--- config.mk ---
export PLATFORM = ihp-sg13g2
export DESIGN_NAME = lutram_bist
export DESIGN_NICKNAME = d
export VERILOG_FILES = /design/src/rtl/lutram_bist_pkg.sv /design/src/rtl/lutram_dp.sv /design/src/rtl/lutram_bist.sv
export SDC_FILE = /design/constraint.sdc
export NUM_CORES = 1
export LEC_CHECK = 0
export ABC_CLOCK_PERIOD_IN_PS = 1720
export BUFFER_PORTS_ARGS = -buffer_cell sg13g2_buf_4
export CORE_AREA = 17 17 216 160
export CTS_CLUSTER_SIZE = 8
export DETAILED_ROUTE_END_ITERATION = 10
export DIE_AREA = 0 0 233 177
export GPL_ROUTABILITY_DRIVEN = 0
export PLACE_DENSITY = 0.7
export RECOVER_POWER = 50
export SYNTH_ARGS = -nofsm -noshare
export SYNTH_HDL_FRONTEND = slang
export SYNTH_SLANG_ARGS = --single-unit
export TNS_END_PERCENT = 5
--- constraint.sdc ---
create_clock -name clk_i -period 1.72 [get_ports clk_i]
set_input_delay 0.344 -clock clk_i [delete_from_list [all_inputs] [get_ports clk_i]]
set_output_delay 0.344 -clock clk_i [all_outputs]
set_load 0.02 [all_outputs]
--- src/rtl/lutram_bist_pkg.sv ---
`default_nettype none
// +----------------------------------------------------------------------------+
// | lutram_bist_pkg : state encoding, pattern modes and pattern generator.     |
// | Revision 1.0                                                               |
// +----------------------------------------------------------------------------+
package lutram_bist_pkg;

  typedef enum logic [2:0] {
    S_IDLE  = 3'd0,
    S_CLEAR = 3'd1,
    S_WRITE = 3'd2,
    S_READ  = 3'd3,
    S_DONE  = 3'd4
  } state_t;

  localparam logic [1:0] PAT_ADDR_LSB   = 2'd0;
  localparam logic [1:0] PAT_ADDR_LSB_N = 2'd1;
  localparam logic [1:0] PAT_ADDR       = 2'd2;
  localparam logic [1:0] PAT_ADDR_N     = 2'd3;

  // Patterns are built at this width and truncated by the caller to D_WIDTH.
  localparam int PAT_W = 32;

  function automatic logic [PAT_W-1:0] pat(input logic [1:0] mode,
                                           input logic [PAT_W-1:0] addr);
    logic [PAT_W-1:0] r;
    case (mode)
      PAT_ADDR_LSB:   r = {PAT_W{addr[0]}};
      PAT_ADDR_LSB_N: r = ~{PAT_W{addr[0]}};
      PAT_ADDR:       r = addr;
      default:        r = ~addr;
    endcase
    return r;
  endfunction

endpackage
`default_nettype wire

--- src/rtl/lutram_dp.sv ---
`default_nettype none
// +----------------------------------------------------------------------------+
// | lutram_dp : dual-port distributed RAM, synchronous write, async SPO/DPO.   |
// | Revision 1.0                                                               |
// +----------------------------------------------------------------------------+
module lutram_dp #(
  parameter int A_WIDTH = 6,
  parameter int D_WIDTH = 1
) (
  input  logic               i_clk,
  input  logic               i_we,
  input  logic [A_WIDTH-1:0] i_a,
  input  logic [D_WIDTH-1:0] i_d,
  input  logic [A_WIDTH-1:0] i_dpra,
  output logic [D_WIDTH-1:0] o_spo,
  output logic [D_WIDTH-1:0] o_dpo
);

  // One column per data bit, each a 2**A_WIDTH x 1 dual-port LUT RAM.
  genvar b;
  generate
    for (b = 0; b < D_WIDTH; b++) begin : g_bit
      logic r_mem [2**A_WIDTH];

      always_ff @(posedge i_clk) begin
        if (i_we) begin
          r_mem[i_a] <= i_d[b];
        end
      end

      assign o_spo[b] = r_mem[i_a];
      assign o_dpo[b] = r_mem[i_dpra];
    end
  endgenerate

endmodule
`default_nettype wire

--- src/rtl/lutram_bist.sv ---
`default_nettype none
// +----------------------------------------------------------------------------+
// | lutram_bist : clear / write pattern / dual-port read-check BIST for LUTRAM.|
// | Revision 1.0                                                               |
// +----------------------------------------------------------------------------+
module lutram_bist
  import lutram_bist_pkg::*;
#(
  parameter int          A_WIDTH  = 6,
  parameter int          D_WIDTH  = 1,
  parameter logic [31:0] TICK_DIV = 32'h00FF_FFFF,
  parameter int          ECW      = 8
) (
  input  logic                   clk_i,
  input  logic                   rst_i,
  input  logic                   start_i,
  input  logic [1:0]             mode_i,
  input  logic                   inj_i,
  output logic                   busy_o,
  output logic                   done_o,
  output logic                   pass_o,
  output logic [ECW-1:0]         err_count_o,
  output logic [A_WIDTH-1:0]     first_err_addr_o,
  output logic [2*D_WIDTH-1:0]   q_o
);

  localparam logic [A_WIDTH-1:0] c_last     = '1;
  localparam logic [A_WIDTH-1:0] c_inj_addr = A_WIDTH'(2**(A_WIDTH-1));

  state_t               r_state, w_state_nxt;
  logic [A_WIDTH-1:0]   r_addr;
  logic [31:0]          r_tick;
  logic [1:0]           r_mode;
  logic                 r_inj;
  logic                 r_busy, r_done, r_pass, r_first_seen;
  logic [ECW-1:0]       r_err;
  logic [A_WIDTH-1:0]   r_first;

  logic                 w_active, w_tick, w_last, w_start, w_we;
  logic [A_WIDTH-1:0]   w_naddr;
  logic [D_WIDTH-1:0]   w_pat_s, w_pat_d, w_wdata, w_spo, w_dpo;
  logic                 w_mis_s, w_mis_d;
  logic [1:0]           w_inc;
  logic [ECW:0]         w_sum;
  logic [ECW-1:0]       w_err_nxt;

  assign w_active = (r_state == S_CLEAR) || (r_state == S_WRITE) || (r_state == S_READ);
  assign w_tick   = w_active && (r_tick == TICK_DIV - 32'd1);
  assign w_last   = (r_addr == c_last);
  assign w_start  = start_i && ((r_state == S_IDLE) || (r_state == S_DONE));
  assign w_naddr  = ~r_addr;

  assign w_pat_s  = D_WIDTH'(pat(r_mode, PAT_W'(r_addr)));
  assign w_pat_d  = D_WIDTH'(pat(r_mode, PAT_W'(w_naddr)));

  // Injected fault flips bit 0 of the mid-array word during WRITE only.
  assign w_wdata  = (r_state == S_CLEAR) ? '0 :
                    (r_inj && (r_addr == c_inj_addr)) ? (w_pat_s ^ D_WIDTH'(1)) : w_pat_s;
  assign w_we     = w_tick && ((r_state == S_CLEAR) || (r_state == S_WRITE));

  lutram_dp #(
    .A_WIDTH (A_WIDTH),
    .D_WIDTH (D_WIDTH)
  ) u_ram (
    .i_clk  (clk_i),
    .i_we   (w_we),
    .i_a    (r_addr),
    .i_d    (w_wdata),
    .i_dpra (w_naddr),
    .o_spo  (w_spo),
    .o_dpo  (w_dpo)
  );

  assign w_mis_s   = (w_spo != w_pat_s);
  assign w_mis_d   = (w_dpo != w_pat_d);
  assign w_inc     = {1'b0, w_mis_s} + {1'b0, w_mis_d};
  assign w_sum     = {1'b0, r_err} + (ECW+1)'(w_inc);
  assign w_err_nxt = w_sum[ECW] ? '1 : w_sum[ECW-1:0];

  always_ff @(posedge clk_i) begin
    if (rst_i) begin
      r_state <= S_IDLE;
    end else begin
      r_state <= w_state_nxt;
    end
  end

  always_comb begin
    w_state_nxt = r_state;
    case (r_state)
      S_IDLE, S_DONE: if (start_i)          w_state_nxt = S_CLEAR;
      S_CLEAR:        if (w_tick && w_last) w_state_nxt = S_WRITE;
      S_WRITE:        if (w_tick && w_last) w_state_nxt = S_READ;
      S_READ:         if (w_tick && w_last) w_state_nxt = S_DONE;
      default:                              w_state_nxt = S_IDLE;
    endcase
  end

  always_ff @(posedge clk_i) begin
    if (rst_i) begin
      r_addr       <= '0;
      r_tick       <= '0;
      r_mode       <= PAT_ADDR_LSB;
      r_inj        <= 1'b0;
      r_busy       <= 1'b0;
      r_done       <= 1'b0;
      r_pass       <= 1'b0;
      r_err        <= '0;
      r_first      <= '0;
      r_first_seen <= 1'b0;
    end else if (w_start) begin
      r_mode       <= mode_i;
      r_inj        <= inj_i;
      r_addr       <= '0;
      r_tick       <= '0;
      r_busy       <= 1'b1;
      r_done       <= 1'b0;
      r_pass       <= 1'b0;
      r_err        <= '0;
      r_first      <= '0;
      r_first_seen <= 1'b0;
    end else if (w_active) begin
      if (w_tick) begin
        r_tick <= '0;
        r_addr <= r_addr + 1'b1;
      end else begin
        r_tick <= r_tick + 32'd1;
      end
      if (w_tick && (r_state == S_READ)) begin
        r_err <= w_err_nxt;
        if ((w_inc != 2'd0) && !r_first_seen) begin
          r_first      <= r_addr;
          r_first_seen <= 1'b1;
        end
        // Final step's result must be folded into the verdict on the same edge.
        if (w_last) begin
          r_done <= 1'b1;
          r_pass <= (w_err_nxt == '0);
          r_busy <= 1'b0;
        end
      end
    end
  end

  assign busy_o           = r_busy;
  assign done_o           = r_done;
  assign pass_o           = r_pass;
  assign err_count_o      = r_err;
  assign first_err_addr_o = r_first;
  assign q_o              = {w_dpo, w_spo};

endmodule
`default_nettype wire

# Word-level counts from Yosys, hierarchy flattened
# Memory sizes are Yosys's and may differ from the RTL's. A register that Yosys moved wholly into a read port is not among the register bits.
# Index checks and enable logic that the tools add are counted.
# op_classes
bitwise,6
n_reduce_logical,26
addsub,4
mux,19
eq_ne,15
# ops
cell,count
$add 32x1->32 const B,1
$eq 32x24->1 const B,1
$mux 32,1
$eq 6x6->1 const B,2
$mux 3,4
$mux 6,2
$pmux 3 s4,1
$add 8x2->9,1
$reduce_and 3->1,3
$logic_not 8->1,1
$mux 1,8
$mux 8,1
$reduce_bool 2->1,4
$logic_and 1x1->1,7
$add 6x1->6 const B,1
$eq 3x2->1 const B,2
$ne 2x1->1 const B,3
$not 6->6,1
$pmux 1 s3,2
$not 1->1,5
$reduce_and 2->1,2
$reduce_and 4->1,1
$reduce_or 2->1,2
$eq 3x1->1 const B,1
10 further kinds,13
# totals
elab_cells,82
reg_bits,62
n_memories,1
out_inout_bits,19
ramBits,64
inputBits,6
# mem_list
name,words,width,rd,rd_clocked_by_memory_dff,wr,line_no,text
u_ram.g_bit[0].r_mem,64,1,2,1,1,lutram_dp.sv:23,logic r_mem [2**A_WIDTH];

# Depth between registers and ports, before layout
# Gate-level depths: netlist of the first run.
# depth
word_depth,8
mapped_depth,14
ltp_nobuf,10

# Cells and area by module
# Synthesis of the first run repeated with hierarchy kept, for this count alone.
# hier_totals
cells_unflattened,805
hier_area_um2,13858.0
# modules_own_cells
module,seq_area_each_um2,area_per_inst_um2,cells_each,instances
lutram_dp,3135.3,7513.1,411,1
lutram_bist,2988.3,6344.9,394,1

# Least setup slack after synthesis of the first run
# OpenSTA, ideal clock, no wires.
# synth_path
kind,register to register
startpoint,register r_addr[1]
endpoint,register r_err[5] (netlist: err_count_o[5])
stages_incl_launch_ff,14
n_path_buf,4
arrival_ns,1.722
period_less_slack_ns,1.860
required_time_ns,1.582
setup_time_ns,0.138
setup_slack_ns,-0.140
path_cell_list,dfrbpq_1 > buf_8 > mux2_1 > mux4_1 > and3_1 > nor4_2 > and3_1 > buf_2 > buf_8 > a21oi_1 > a221oi_1 > buf_4 > nand4_1 > a221oi_1
# synth_via
elab_chain_len,6
# synth_lines
element,line_no,text
"start, declared",lutram_bist.sv:31,logic [A_WIDTH-1:0] r_addr;
"start signal, assigned",lutram_bist.sv:125,r_addr <= r_addr + 1'b1;
$not 6->6,lutram_bist.sv:51,assign w_naddr = ~r_addr;
$mem_v2 64x1,-,
$ne 1x1->1,lutram_bist.sv:75,assign w_mis_d = (w_dpo != w_pat_d);
$add 1x1->2,lutram_bist.sv:76,"assign w_inc = {1'b0, w_mis_s} + {1'b0, w_mis_d};"
$add 8x2->9,lutram_bist.sv:77,"assign w_sum = {1'b0, r_err} + (ECW+1)'(w_inc);"
$mux 8,lutram_bist.sv:78,assign w_err_nxt = w_sum[ECW] ? '1 : w_sum[ECW-1:0];
"end signal, assigned",lutram_bist.sv:130,r_err <= w_err_nxt;
"end, declared",lutram_bist.sv:36,logic [ECW-1:0] r_err;
# Every way passes these cells.
# A chain may end at the register's enable or synchronous reset.

==> results.json, run 1 <==
{
  "tap-cell-count": 0,
  "detail_route.wirelength.metal2_um": 13100,
  "grt_pass1_wl_um": 42200,
  "leading_cell_types_in_the_layout_fill_and_taps_excluded": "187 x buf_1, 131 x tiehi, 123 x dfrbpq_1, 87 x mux2_1, 76 x nor2_1",
  "critical-path-top-cell-by-count": "buf_8",
  "start_util_pct": 49.1,
  "drt.antenna.violating_nets": 0,
  "maxCapViolations": 0,
  "dp_cells": 1037,
  "clockBufferDepth": 3,
  "antenna_violations_before_repair": 0,
  "end_of_the_worst_hold_path": "r_state[2]",
  "path_clk_slew_ps": 30,
  "htreeDepth": 5,
  "multi_input_area_um2": 6720,
  "yosysTopAreaCell": "dfrbpq_1",
  "fin_crit_sh_pct": 120,
  "antenna_cells_inserted": 0,
  "numPortBuffers": 23,
  "finalCoreUtilization_pct": 65.3,
  "seq_area_frac_synth_pct": 47.1,
  "sequential_cell_area_um2": 6430,
  "tightestPinTransition_ps": 409,
  "ff2ff_setup_slack_ps": -330,
  "layout.cells.most_common": "buf_1",
  "synthCells": 726,
  "tritoncts": "built",
  "metal4WireLength_um": 643,
  "route.detailed.vias_per_inst": 5.57,
  "power_leakage_nw": 733,
  "post_cts_hold_buffer_count": 0,
  "routed_wire_length_on_metal3_um": 12800,
  "design.portCount": 25,
  "nets": 1107,
  "failed_checks": "fanout limit, setup timing",
  "finalHoldViolations": 0,
  "dieWidth_um": 233,
  "largest_net_degree_at_the_start_of_global_routing": 17,
  "setup.worst_path.end_class": "output port",
  "detailroute.via_count": 6138,
  "synth_seq_cells": 131,
  "crit_path_max_fo": 4,
  "maxSlewHeadroom_pct": 83.7,
  "worst-endpoint-required_ps": 1380,
  "power_density_nw_per_um2": 449,
  "min_delay_path_depth": 2,
  "route.final.wire_length_um": 26500,
  "grt_util_overall_pct": 8.80,
  "post_layout_nonfiller_instances": 1102,
  "post-dp-hpwl_um": 19600,
  "place_ws_ps": -339,
  "critical_path_launch_point_type": "register",
  "die_y_um": 177,
  "grt_setup_unrepaired": "true",
  "syn-mean-instance-area_um2": 18.8,
  "type_of_the_most_critical_hold_path": "in2reg",
  "num_rows": 37,
  "timing.rr.end": "err_count_o[0]",
  "synth_top_area_share_pct": 47.1,
  "hold_slack_ps": 133,
  "routed_wire_length_per_instance_um": 24.1,
  "finalMaxSlewViolations": 0,
  "arrival_ps": 1720,
  "fraction_of_layout_cells_with_a_size_suffix_above_1_pct": 18.2,
  "grt_pass1_vias": 6461,
  "globalRouteOverflowTotal": 0,
  "drt-initial-drc-count": 248,
  "final.min_clock_period_ps": 2060,
  "fp.coreArea_um2": 27800,
  "worst_r2r_path_depth": 15,
  "drv_fanout": 1,
  "worst-setup-path-type": "reg2out",
  "setup-violations-final": 87,
  "clock_latency_on_the_worst_skew_pair_ps": 370,
  "cts-root-buf": "buf_8",
  "post_route_drc_violation_count": 0,
  "fillCellCount": 1318,
  "first_pass_iters": 4,
  "cts_buffers": 49,
  "outcome": "finished with violations",
  "ys_types": 41,
  "max_stage_delay_ps": 220,
  "die-area_um2": 41200,
  "post_synth_main_area_contributors": "dfrbpq_1 47%, mux2_1 12%, mux4_1 6.7%",
  "clock-sinks": 131,
  "timing.critical_path.slowest_stage_cell": "mux4_1",
  "final_critical_path_setup_slack_ps": -340,
  "synth-warning-count": 1,
  "netlist_area_um2": 13600,
  "worst_clock_skew_ps": 6.66,
  "critical_path.cell_chain": "buf_8, mux4_1, mux2_2, o21ai_1, a221oi_1, nor4_2, buf_2, inv_4, buf_8, buf_16",
  "max_freq_mhz": 485,
  "power.ir.vdd_worst_mv": 10.5,
  "hp-start": "rst_i",
  "yosys_most_used_dff": "dfrbpq_1",
  "synth_to_layout_area_growth_pct": 33.0
}
Yosys cell counts, types with 18 or more instances:
master and n:
dfrbpq_1 131, nand2_1 102, mux2_1 88, nor2_1 76, mux4_1 24, nand3_1 24, xor2_1 24, buf_1 23
xnor2_1 20, a21oi_1 19, nor4_1 19, inv_1 18
worst max-delay path: cells and delay by family, from the launching register on:
family,cells,cell delay [ps]
flip-flops,1,200
AO/OA/AOI/OAI,2,190
AND/OR/NAND/NOR,1,150
multiplexers,2,380
buffers and inverters,5,420
state kept, by name, summed over array words and instances, names as in the netlist, named ones only:
name               count
u_ram.g_bit.r_mem     64
r_tick                32
err_count_o            8
first_err_addr_o       6
r_addr                 6
r_state                3
busy_o                 1
done_o                 1
pass_o                 1
r_first_seen           1
r_inj                  1
r_mode                 1
per-layer routing:
metal	GRT usage, %	part of all wire, %
Metal4	0	2.4
Metal3	15.5	48
Metal5	0	0.14
Metal2	20.1	49
what timing repair did:
action	4_1_cts	5_1_grt
hold endpoints to repair	0	0
gates resized for setup	69	28
pin swaps	16	17
setup endpoints to repair	87	88
setup buffers	9	4
power breakdown:
part	total (mW)	switching [mW]	internal, mW
registers	4.14	0.00354	4.14
logic	0.128	0.0957	0.0318
clock network	3.87	1.11	2.76
metrics by stage:
| step | TNS [ps] | total power, mW | instance area, um2 |
|---|---|---|---|
| 5_1_grt | -29250 | 8.36 | 18100 |
| 4_1_cts | -6880 | 8.17 | 18100 |
| 3_3_place_gp | -4440 | 4.29 | 16200 |
| 2_1_floorplan | -588 | 4.26 | 14600 |
| 3_5_place_dp | -5840 | 4.30 | 16200 |
| 6_report | -17120 | 8.14 | 18100 |
final cells by class:
cell class              count  area share, %
flip-flops and latches    131           35.5
clock buffers              49           8.29
clock inverters             3         0.0900
repair buffers            246           13.1
multi-input cells         520           37.0
tie cells                 131           5.24
inverters                  22          0.780
worst max path at each step:
stage | to | cells after the start
finish | q_o[0] | 10
detailed placement | pass_o | 12
global placement | pass_o | 12
floorplan | err_count_o[5] | 13
CTS | q_o[0] | 10
global route | err_count_o[5] | 13
cells by family after synthesis:
logic type,after synthesis,synth area share [%]
and+or+nand+nor,324,21.2
DFF,131,47.1
muxes,112,18.4
buffers and inverters,74,5.63
xor gates and xnor gates,44,4.68
AOI/OAI and AO/OA,40,2.94
other,1,0.0532
Power figures use the tool's default switching activity.
==> inputs of run 2 (changes only) <==
--- a/config.mk
+++ b/config.mk
@@ -7,12 +7,14 @@
 export LEC_CHECK = 0
 export ABC_CLOCK_PERIOD_IN_PS = 1720
 export BUFFER_PORTS_ARGS = -buffer_cell sg13g2_buf_4
-export CORE_AREA = 17 17 216 160
+export CELL_PAD_IN_SITES_DETAIL_PLACEMENT = 1
+export CELL_PAD_IN_SITES_GLOBAL_PLACEMENT = 1
+export CORE_AREA = 17 17 222 164
 export CTS_CLUSTER_SIZE = 8
 export DETAILED_ROUTE_END_ITERATION = 10
-export DIE_AREA = 0 0 233 177
+export DIE_AREA = 0 0 239 181
 export GPL_ROUTABILITY_DRIVEN = 0
-export PLACE_DENSITY = 0.7
+export PLACE_DENSITY_LB_ADDON = 0.1
 export RECOVER_POWER = 50
 export SYNTH_ARGS = -nofsm -noshare
 export SYNTH_HDL_FRONTEND = slang
==> run 2 against run 1 <==
Effect of this change: highest routed layer unchanged; clock skew fell by 1.2 ps; largest cell class unchanged; the flow still finishes with violations (fanout limit, setup timing); worst hold slack improved by 7.7 ps; utilization fell by 3.0 points.
==> results.json, run 2 (same netlist as run 1, synthesis figures left out) <==
{
  "max_stage_delay_ps": 240,
  "critical-path-top-cell-by-count": "a221oi_1",
  "antenna_violations_before_repair": 0,
  "sequential_cell_area_um2": 6420,
  "timing.rr.end": "err_count_o[5]",
  "arrival_ps": 2390,
  "largest_register_ffs": 64,
  "crit_path_max_fo": 6,
  "design.portCount": 25,
  "fraction_of_layout_cells_with_a_size_suffix_above_1_pct": 17.4,
  "setup.worst_path.end_class": "register",
  "final.min_clock_period_ps": 2170,
  "globalRouteOverflowTotal": 0,
  "dieWidth_um": 239,
  "start_util_pct": 46.4,
  "finalInstanceArea_um2": 18300,
  "clockBufferDepth": 3,
  "route.detailed.vias_per_inst": 5.75,
  "finalHoldViolations": 0,
  "max_freq_mhz": 462,
  "finalSetupTns_ps": -10470,
  "num_rows": 38,
  "cts_buffers": 49,
  "dp_cells": 1052,
  "ff2ff_setup_slack_ps": -450,
  "finalCoreUtilization_pct": 62.3,
  "route.final.wire_length_um": 31800,
  "path_clk_slew_ps": 30,
  "power.ir.vdd_worst_mv": 9.12,
  "final_critical_path_setup_slack_ps": -446,
  "post_layout_nonfiller_instances": 1116,
  "post_cts_hold_buffer_count": 0,
  "worst-endpoint-required_ps": 1940,
  "finalPower_mw": 8.18,
  "post_route_drc_violation_count": 0,
  "grt_pass1_wl_um": 49600,
  "multi_input_area_um2": 6670,
  "critical_path_launch_point_type": "register",
  "failed_checks": "fanout limit, setup timing",
  "drt.antenna.violating_nets": 0,
  "tap-cell-count": 0,
  "place_ws_ps": -613,
  "registers.top_by_ff_count": "u_ram.g_bit.r_mem",
  "finalMaxSlewViolations": 0,
  "fp.coreArea_um2": 29400,
  "largest_net_degree_at_the_start_of_global_routing": 17,
  "hp-start": "rst_i",
  "cts-root-buf": "buf_8",
  "drt-initial-drc-count": 421,
  "maxSlewHeadroom_pct": 85.2,
  "antenna_cells_inserted": 0,
  "grt_setup_unrepaired": "true",
  "post-dp-hpwl_um": 23600,
  "tightestPinTransition_ps": 371,
  "die_y_um": 181,
  "timing.critical_path.slowest_stage_cell": "nor4_2",
  "placement.cell_area_um2": 16300,
  "grt_pass1_vias": 6978,
  "fillCellCount": 1846,
  "critical_path.cell_chain": "buf_8, mux4_1, o21ai_1, a221oi_1, nor4_2, buf_8, buf_16, o21ai_1, a221oi_1, buf_2, nand4_1, a221oi_1",
  "drv_fanout": 1,
  "layout.cells.most_common": "buf_1",
  "nets": 1121,
  "leading_cell_types_in_the_layout_fill_and_taps_excluded": "195 x buf_1, 131 x tiehi, 127 x dfrbpq_1, 88 x mux2_1, 76 x nor2_1",
  "clock-sinks": 131,
  "power_density_nw_per_um2": 447,
  "first_pass_iters": 7,
  "hold_slack_ps": 140,
  "htreeDepth": 5,
  "worst-setup-path-type": "reg2reg",
  "routed_wire_length_per_instance_um": 28.5,
  "type_of_the_most_critical_hold_path": "in2reg",
  "die-area_um2": 43300,
  "fin_crit_sh_pct": 126,
  "maxCapViolations": 0,
  "synth_to_layout_area_growth_pct": 34.2,
  "tritoncts": "built",
  "detailroute.via_count": 6414,
  "worst_r2r_path_depth": 12,
  "worst_clock_skew_ps": 5.49,
  "outcome": "finished with violations",
  "clock_latency_on_the_worst_skew_pair_ps": 370,
  "setup-violations-final": 83,
  "power_leakage_nw": 701,
  "grt_util_overall_pct": 9.96,
  "numPortBuffers": 23,
  "min_delay_path_depth": 2,
  "end_of_the_worst_hold_path": "r_state[0]"
}
==> run 2: cell types whose count changed in the layout (fill, tap and decap cells not counted), moves of 2 or more <==
cell / change
buf_1: +8
buf_4: +8
nand2_1: +8
nand2_2: -8
buf_2: -4
dfrbpq_1: +4
dfrbpq_2: -4
nor4_1: +2
nor4_2: -2
==> run 2: worst max-delay path by stage <==
stage | from | endpoint | slack, ps | cells past startpoint
3_3_place_gp | register | err_count_o[5] | -410 | 12
5_1_grt | register | err_count_o[5] | -570 | 14
3_5_place_dp | register | err_count_o[5] | -610 | 12
2_1_floorplan | r_addr[1] | err_count_o[5] | -100 | 13
4_1_cts | register | q_o[0] | -380 | 11
6_report | register | err_count_o[5] | -450 | 12
==> run 2: layout make-up <==
| type | instances | share of cell area [%] |
|---|---|---|
| tie cells | 131 | 5.20 |
| inverters | 22 | 0.823 |
| clock inverters | 3 | 0.0892 |
| flip-flops and latches | 131 | 35.1 |
| multi-input cells | 520 | 36.5 |
| repair buffers | 260 | 14.1 |
| clock buffers | 49 | 8.22 |
==> run 2: per-layer routing <==
layer | global-route usage, % | wire length, um
Metal5 | 0 | 38
Metal2 | 24.3 | 16900
Metal4 | 0.0709 | 627
Metal3 | 16.4 | 14300
==> run 2: timing repair <==
item | CTS | global route
pin swaps | 26 | 15
endpoints found under the setup margin | 88 | 93
setup buffers | 11 | 2
gates resized for setup | 65 | 14
==> run 2: where the power goes <==
part | switching, mW | internal (mW) | total (mW)
clock | 1.14 | 2.76 | 3.90
sequential | 0.00383 | 4.14 | 4.14
combinational | 0.102 | 0.0323 | 0.135
total | 1.25 | 6.93 | 8.18
==> run 2: critical path: cells and delay by family, from the launching register on <==
| kind | cells | cell delay [ps] |
|---|---|---|
| AOI/OAI and AO/OA | 5 | 730 |
| buffers and inverters | 4 | 470 |
| DFF | 1 | 230 |
| muxes | 1 | 230 |
| and+or+nand+nor | 2 | 370 |
==> inputs of run 3 (changes only) <==
--- a/config.mk
+++ b/config.mk
@@ -9,14 +9,15 @@
 export BUFFER_PORTS_ARGS = -buffer_cell sg13g2_buf_4
 export CELL_PAD_IN_SITES_DETAIL_PLACEMENT = 1
 export CELL_PAD_IN_SITES_GLOBAL_PLACEMENT = 1
-export CORE_AREA = 17 17 222 164
+export CORE_AREA = 17 17 226 167
 export CTS_CLUSTER_SIZE = 8
 export DETAILED_ROUTE_END_ITERATION = 10
-export DIE_AREA = 0 0 239 181
+export DIE_AREA = 0 0 243 184
 export GPL_ROUTABILITY_DRIVEN = 0
-export PLACE_DENSITY_LB_ADDON = 0.1
+export PLACE_DENSITY = 0.86
 export RECOVER_POWER = 50
 export SYNTH_ARGS = -nofsm -noshare
 export SYNTH_HDL_FRONTEND = slang
+export SYNTH_HIERARCHICAL = 1
 export SYNTH_SLANG_ARGS = --single-unit
 export TNS_END_PERCENT = 5
==> run 3 against run 2 <==
Effect of this change: the flow still finishes with violations (fanout limit, setup timing); worst setup slack got worse by 150 ps; highest routed layer unchanged; clock power rose by 2%; largest cell class unchanged; critical path depth rose by 5; die area rose by 3.4%; cell count rose by 6.6%.
==> results.json, run 3 <==
{
  "power.ir.vdd_worst_mv": 6.06,
  "global_route.usage.metal4_pct": 0.823,
  "setup.worst_path.end_class": "register",
  "leading_cell_types_in_the_layout_fill_and_taps_excluded": "177 x buf_1, 125 x tiehi, 119 x dfrbpq_1, 105 x mux2_1, 68 x nor2_1",
  "syn-mean-instance-area_um2": 17.2,
  "first_pass_iters": 5,
  "drv_fanout": 1,
  "crit_path_max_fo": 8,
  "min_delay_path_depth": 2,
  "grt_util_overall_pct": 12.0,
  "cp_top_family": "buffers and inverters",
  "grt_pass1_wl_um": 61000,
  "largest_net_degree_at_the_start_of_global_routing": 17,
  "finalCoreUtilization_pct": 60.5,
  "timing.critical_path.slowest_stage_cell": "dfrbpq_2",
  "route.detailed.vias_per_inst": 6.62,
  "die_y_um": 184,
  "final_critical_path_setup_slack_ps": -597,
  "registers.top_by_ff_count": "u_ram/g_bit.r_mem",
  "worst_clock_skew_ps": 8.98,
  "metal2_track_demand_over_resource_pct": 30.1,
  "post_synth_main_area_contributors": "dfrbpq_1 44%, mux2_1 14%, nor2_1 6.2%",
  "fp.coreArea_um2": 30700,
  "ys_types": 39,
  "post-dp-hpwl_um": 24900,
  "num_rows": 39,
  "antenna_violations_before_repair": 0,
  "drt-initial-drc-count": 549,
  "clock-sinks": 125,
  "detailroute.via_count": 7882,
  "power_leakage_nw": 741,
  "fillCellCount": 2012,
  "timing.critical_path.from": "r_addr[0]",
  "routed_wire_length_on_metal3_um": 17600,
  "setup-violations-final": 79,
  "critical_path_launch_point_type": "register",
  "failed_checks": "fanout limit, setup timing",
  "synth_to_layout_area_growth_pct": 34.1,
  "synth_top_area_share_pct": 44.2,
  "routed_wire_length_per_instance_um": 34.7,
  "most_repeated_cell_in_the_gate_level_netlist_after_synthesis": "dfrbpq_1",
  "synth_commonest_cells": "125 x dfrbpq_1, 119 x nor2_1, 106 x mux2_1, 38 x a21oi_1, 36 x nand2_1",
  "clock_latency_on_the_worst_skew_pair_ps": 380,
  "numPortBuffers": 23,
  "critical_path.cell_chain": "buf_16, inv_8, buf_4, nand2_1, buf_1, o21ai_1, nor4_2, o21ai_1, nand4_1, buf_2, buf_1, nand2b_2, a21oi_2, mux2_2, buf_2, a21oi_2, a221oi_1",
  "layout.cells.most_common": "buf_1",
  "end_of_the_worst_hold_path": "r_inj",
  "tritoncts": "built",
  "route.final.wire_length_um": 41300,
  "arrival_ps": 2530,
  "grt_setup_unrepaired": "true",
  "finalPower_mw": 8.14,
  "start_util_pct": 45.1,
  "yosys_most_used_dff": "dfrbpq_1",
  "detail_route.wirelength.metal2_um": 20800,
  "synthCells": 805,
  "design.portCount": 25,
  "die-area_um2": 44700,
  "groute.layer.metal3.usage_pct": 18.4,
  "tap-cell-count": 0,
  "fraction_of_layout_cells_with_a_size_suffix_above_1_pct": 20.4,
  "power_density_nw_per_um2": 438,
  "cts_buffers": 49,
  "fin_crit_sh_pct": 135,
  "post_cts_hold_buffer_count": 0,
  "dieWidth_um": 243,
  "worst-endpoint-required_ps": 1940,
  "largest_register_ffs": 64,
  "maxCapViolations": 0,
  "type_of_the_most_critical_hold_path": "in2reg",
  "post_route_drc_violation_count": 0,
  "drt.antenna.violating_nets": 0,
  "htreeDepth": 5,
  "nets": 1194,
  "grt_pass1_vias": 7980,
  "max_stage_delay_ps": 220,
  "seq_area_frac_synth_pct": 44.2,
  "cts-root-buf": "buf_8",
  "synth-warning-count": 4,
  "clockBufferDepth": 3,
  "place_ws_ps": -395,
  "maxSlewHeadroom_pct": 84.4,
  "synth_seq_cells": 125,
  "timing.rr.end": "err_count_o[1]",
  "top_usage_layer": "Metal2",
  "yosysTopAreaCell": "dfrbpq_1",
  "finalSetupTns_ps": -12130,
  "final.min_clock_period_ps": 2320,
  "netlist_area_um2": 13900,
  "ff2ff_setup_slack_ps": -600,
  "max_freq_mhz": 432,
  "path_clk_slew_ps": 30,
  "outcome": "finished with violations",
  "worstReg2RegStart": "r_addr[0]",
  "finalMaxSlewViolations": 0,
  "globalRouteOverflowTotal": 0,
  "antenna_cells_inserted": 0,
  "cp.buffers_inverters": 7,
  "worst_r2r_path_depth": 17,
  "tightestPinTransition_ps": 390,
  "metal4WireLength_um": 2870,
  "hp-start": "rst_i",
  "worst-setup-path-type": "reg2reg",
  "finalHoldViolations": 0
}
==> run 3: cell types whose count changed in the layout (fill, tap and decap cells not counted), sizes merged, moves of 9 or more <==
cell   delta
a21oi    +19
and2     +16
inv       +9
mux2     +18
mux4     -13
nand2    -65
nand4    +13
nor2     +36
nor2b    +12
o21ai    +18
xor2     -13
==> run 3: cells by family (layout without fill, tap and decap cells) <==
logic type	Yosys count	count (layout)	synth area share, %
AND/OR/NAND/NOR	357	357	23.3
flip-flops	125	125	44.2
multiplexers	117	117	16.9
AO/OA/AOI/OAI	90	90	6.52
buffers and inverters	88	350	6.23
XOR/XNOR	26	26	2.72
other	2	125	0.105
==> run 3: metal layers <==
layer	vias up	share of wire, %
Metal5	-	0.30
Metal4	15	6.9
Metal3	422	42
Metal2	3847	50
Metal1	3598	-
==> run 3: stage by stage <==
| step | cells | cell area, um2 | hold WS, ps |
|---|---|---|---|
| finish | 1190 | 18600 | 131 |
| global route | 1190 | 18600 | 111 |
| CTS | 1184 | 18400 | 115 |
| detailed placement | 1102 | 16500 | 288 |
| global placement | 1102 | 16500 | 283 |
| floorplan | 928 | 14900 | 272 |
==> run 3: timing repair <==
item,4_1_cts,5_1_grt
setup buffers,31,7
pin swaps,19,22
cloned,0,0
resized for setup,48,58
endpoints found under the setup margin,82,108
==> run 3: report_power, final <==
| group | total [mW] | switching, mW | internal [mW] |
|---|---|---|---|
| sequential | 3.96 | 0.00469 | 3.95 |
| combinational | 0.216 | 0.150 | 0.0656 |
| clock | 3.97 | 1.20 | 2.77 |
==> run 3: final cells by class <==
cell class	instances	area, um2	share of cell area [%]
clock inverters	3	16.3	0.0879
flip-flops and latches	125	6130	33.0
inverters	31	189	1.02
multi-input cells	590	7240	38.9
repair buffers	266	2590	13.9
tie cells	125	907	4.88
clock buffers	50	1510	8.13
==> run 3: worst max-delay path by stage <==
stage	cells after the start	end	slack [ps]
after CTS	10	q_o[0]	-400
final	17	err_count_o[1]	-600
after detailed placement	14	first_err_addr_o[0]	-390
after global routing	17	err_count_o[1]	-670
after global placement	14	err_count_o[1]	-290
after floorplan	16	first_err_addr_o[4]	-100
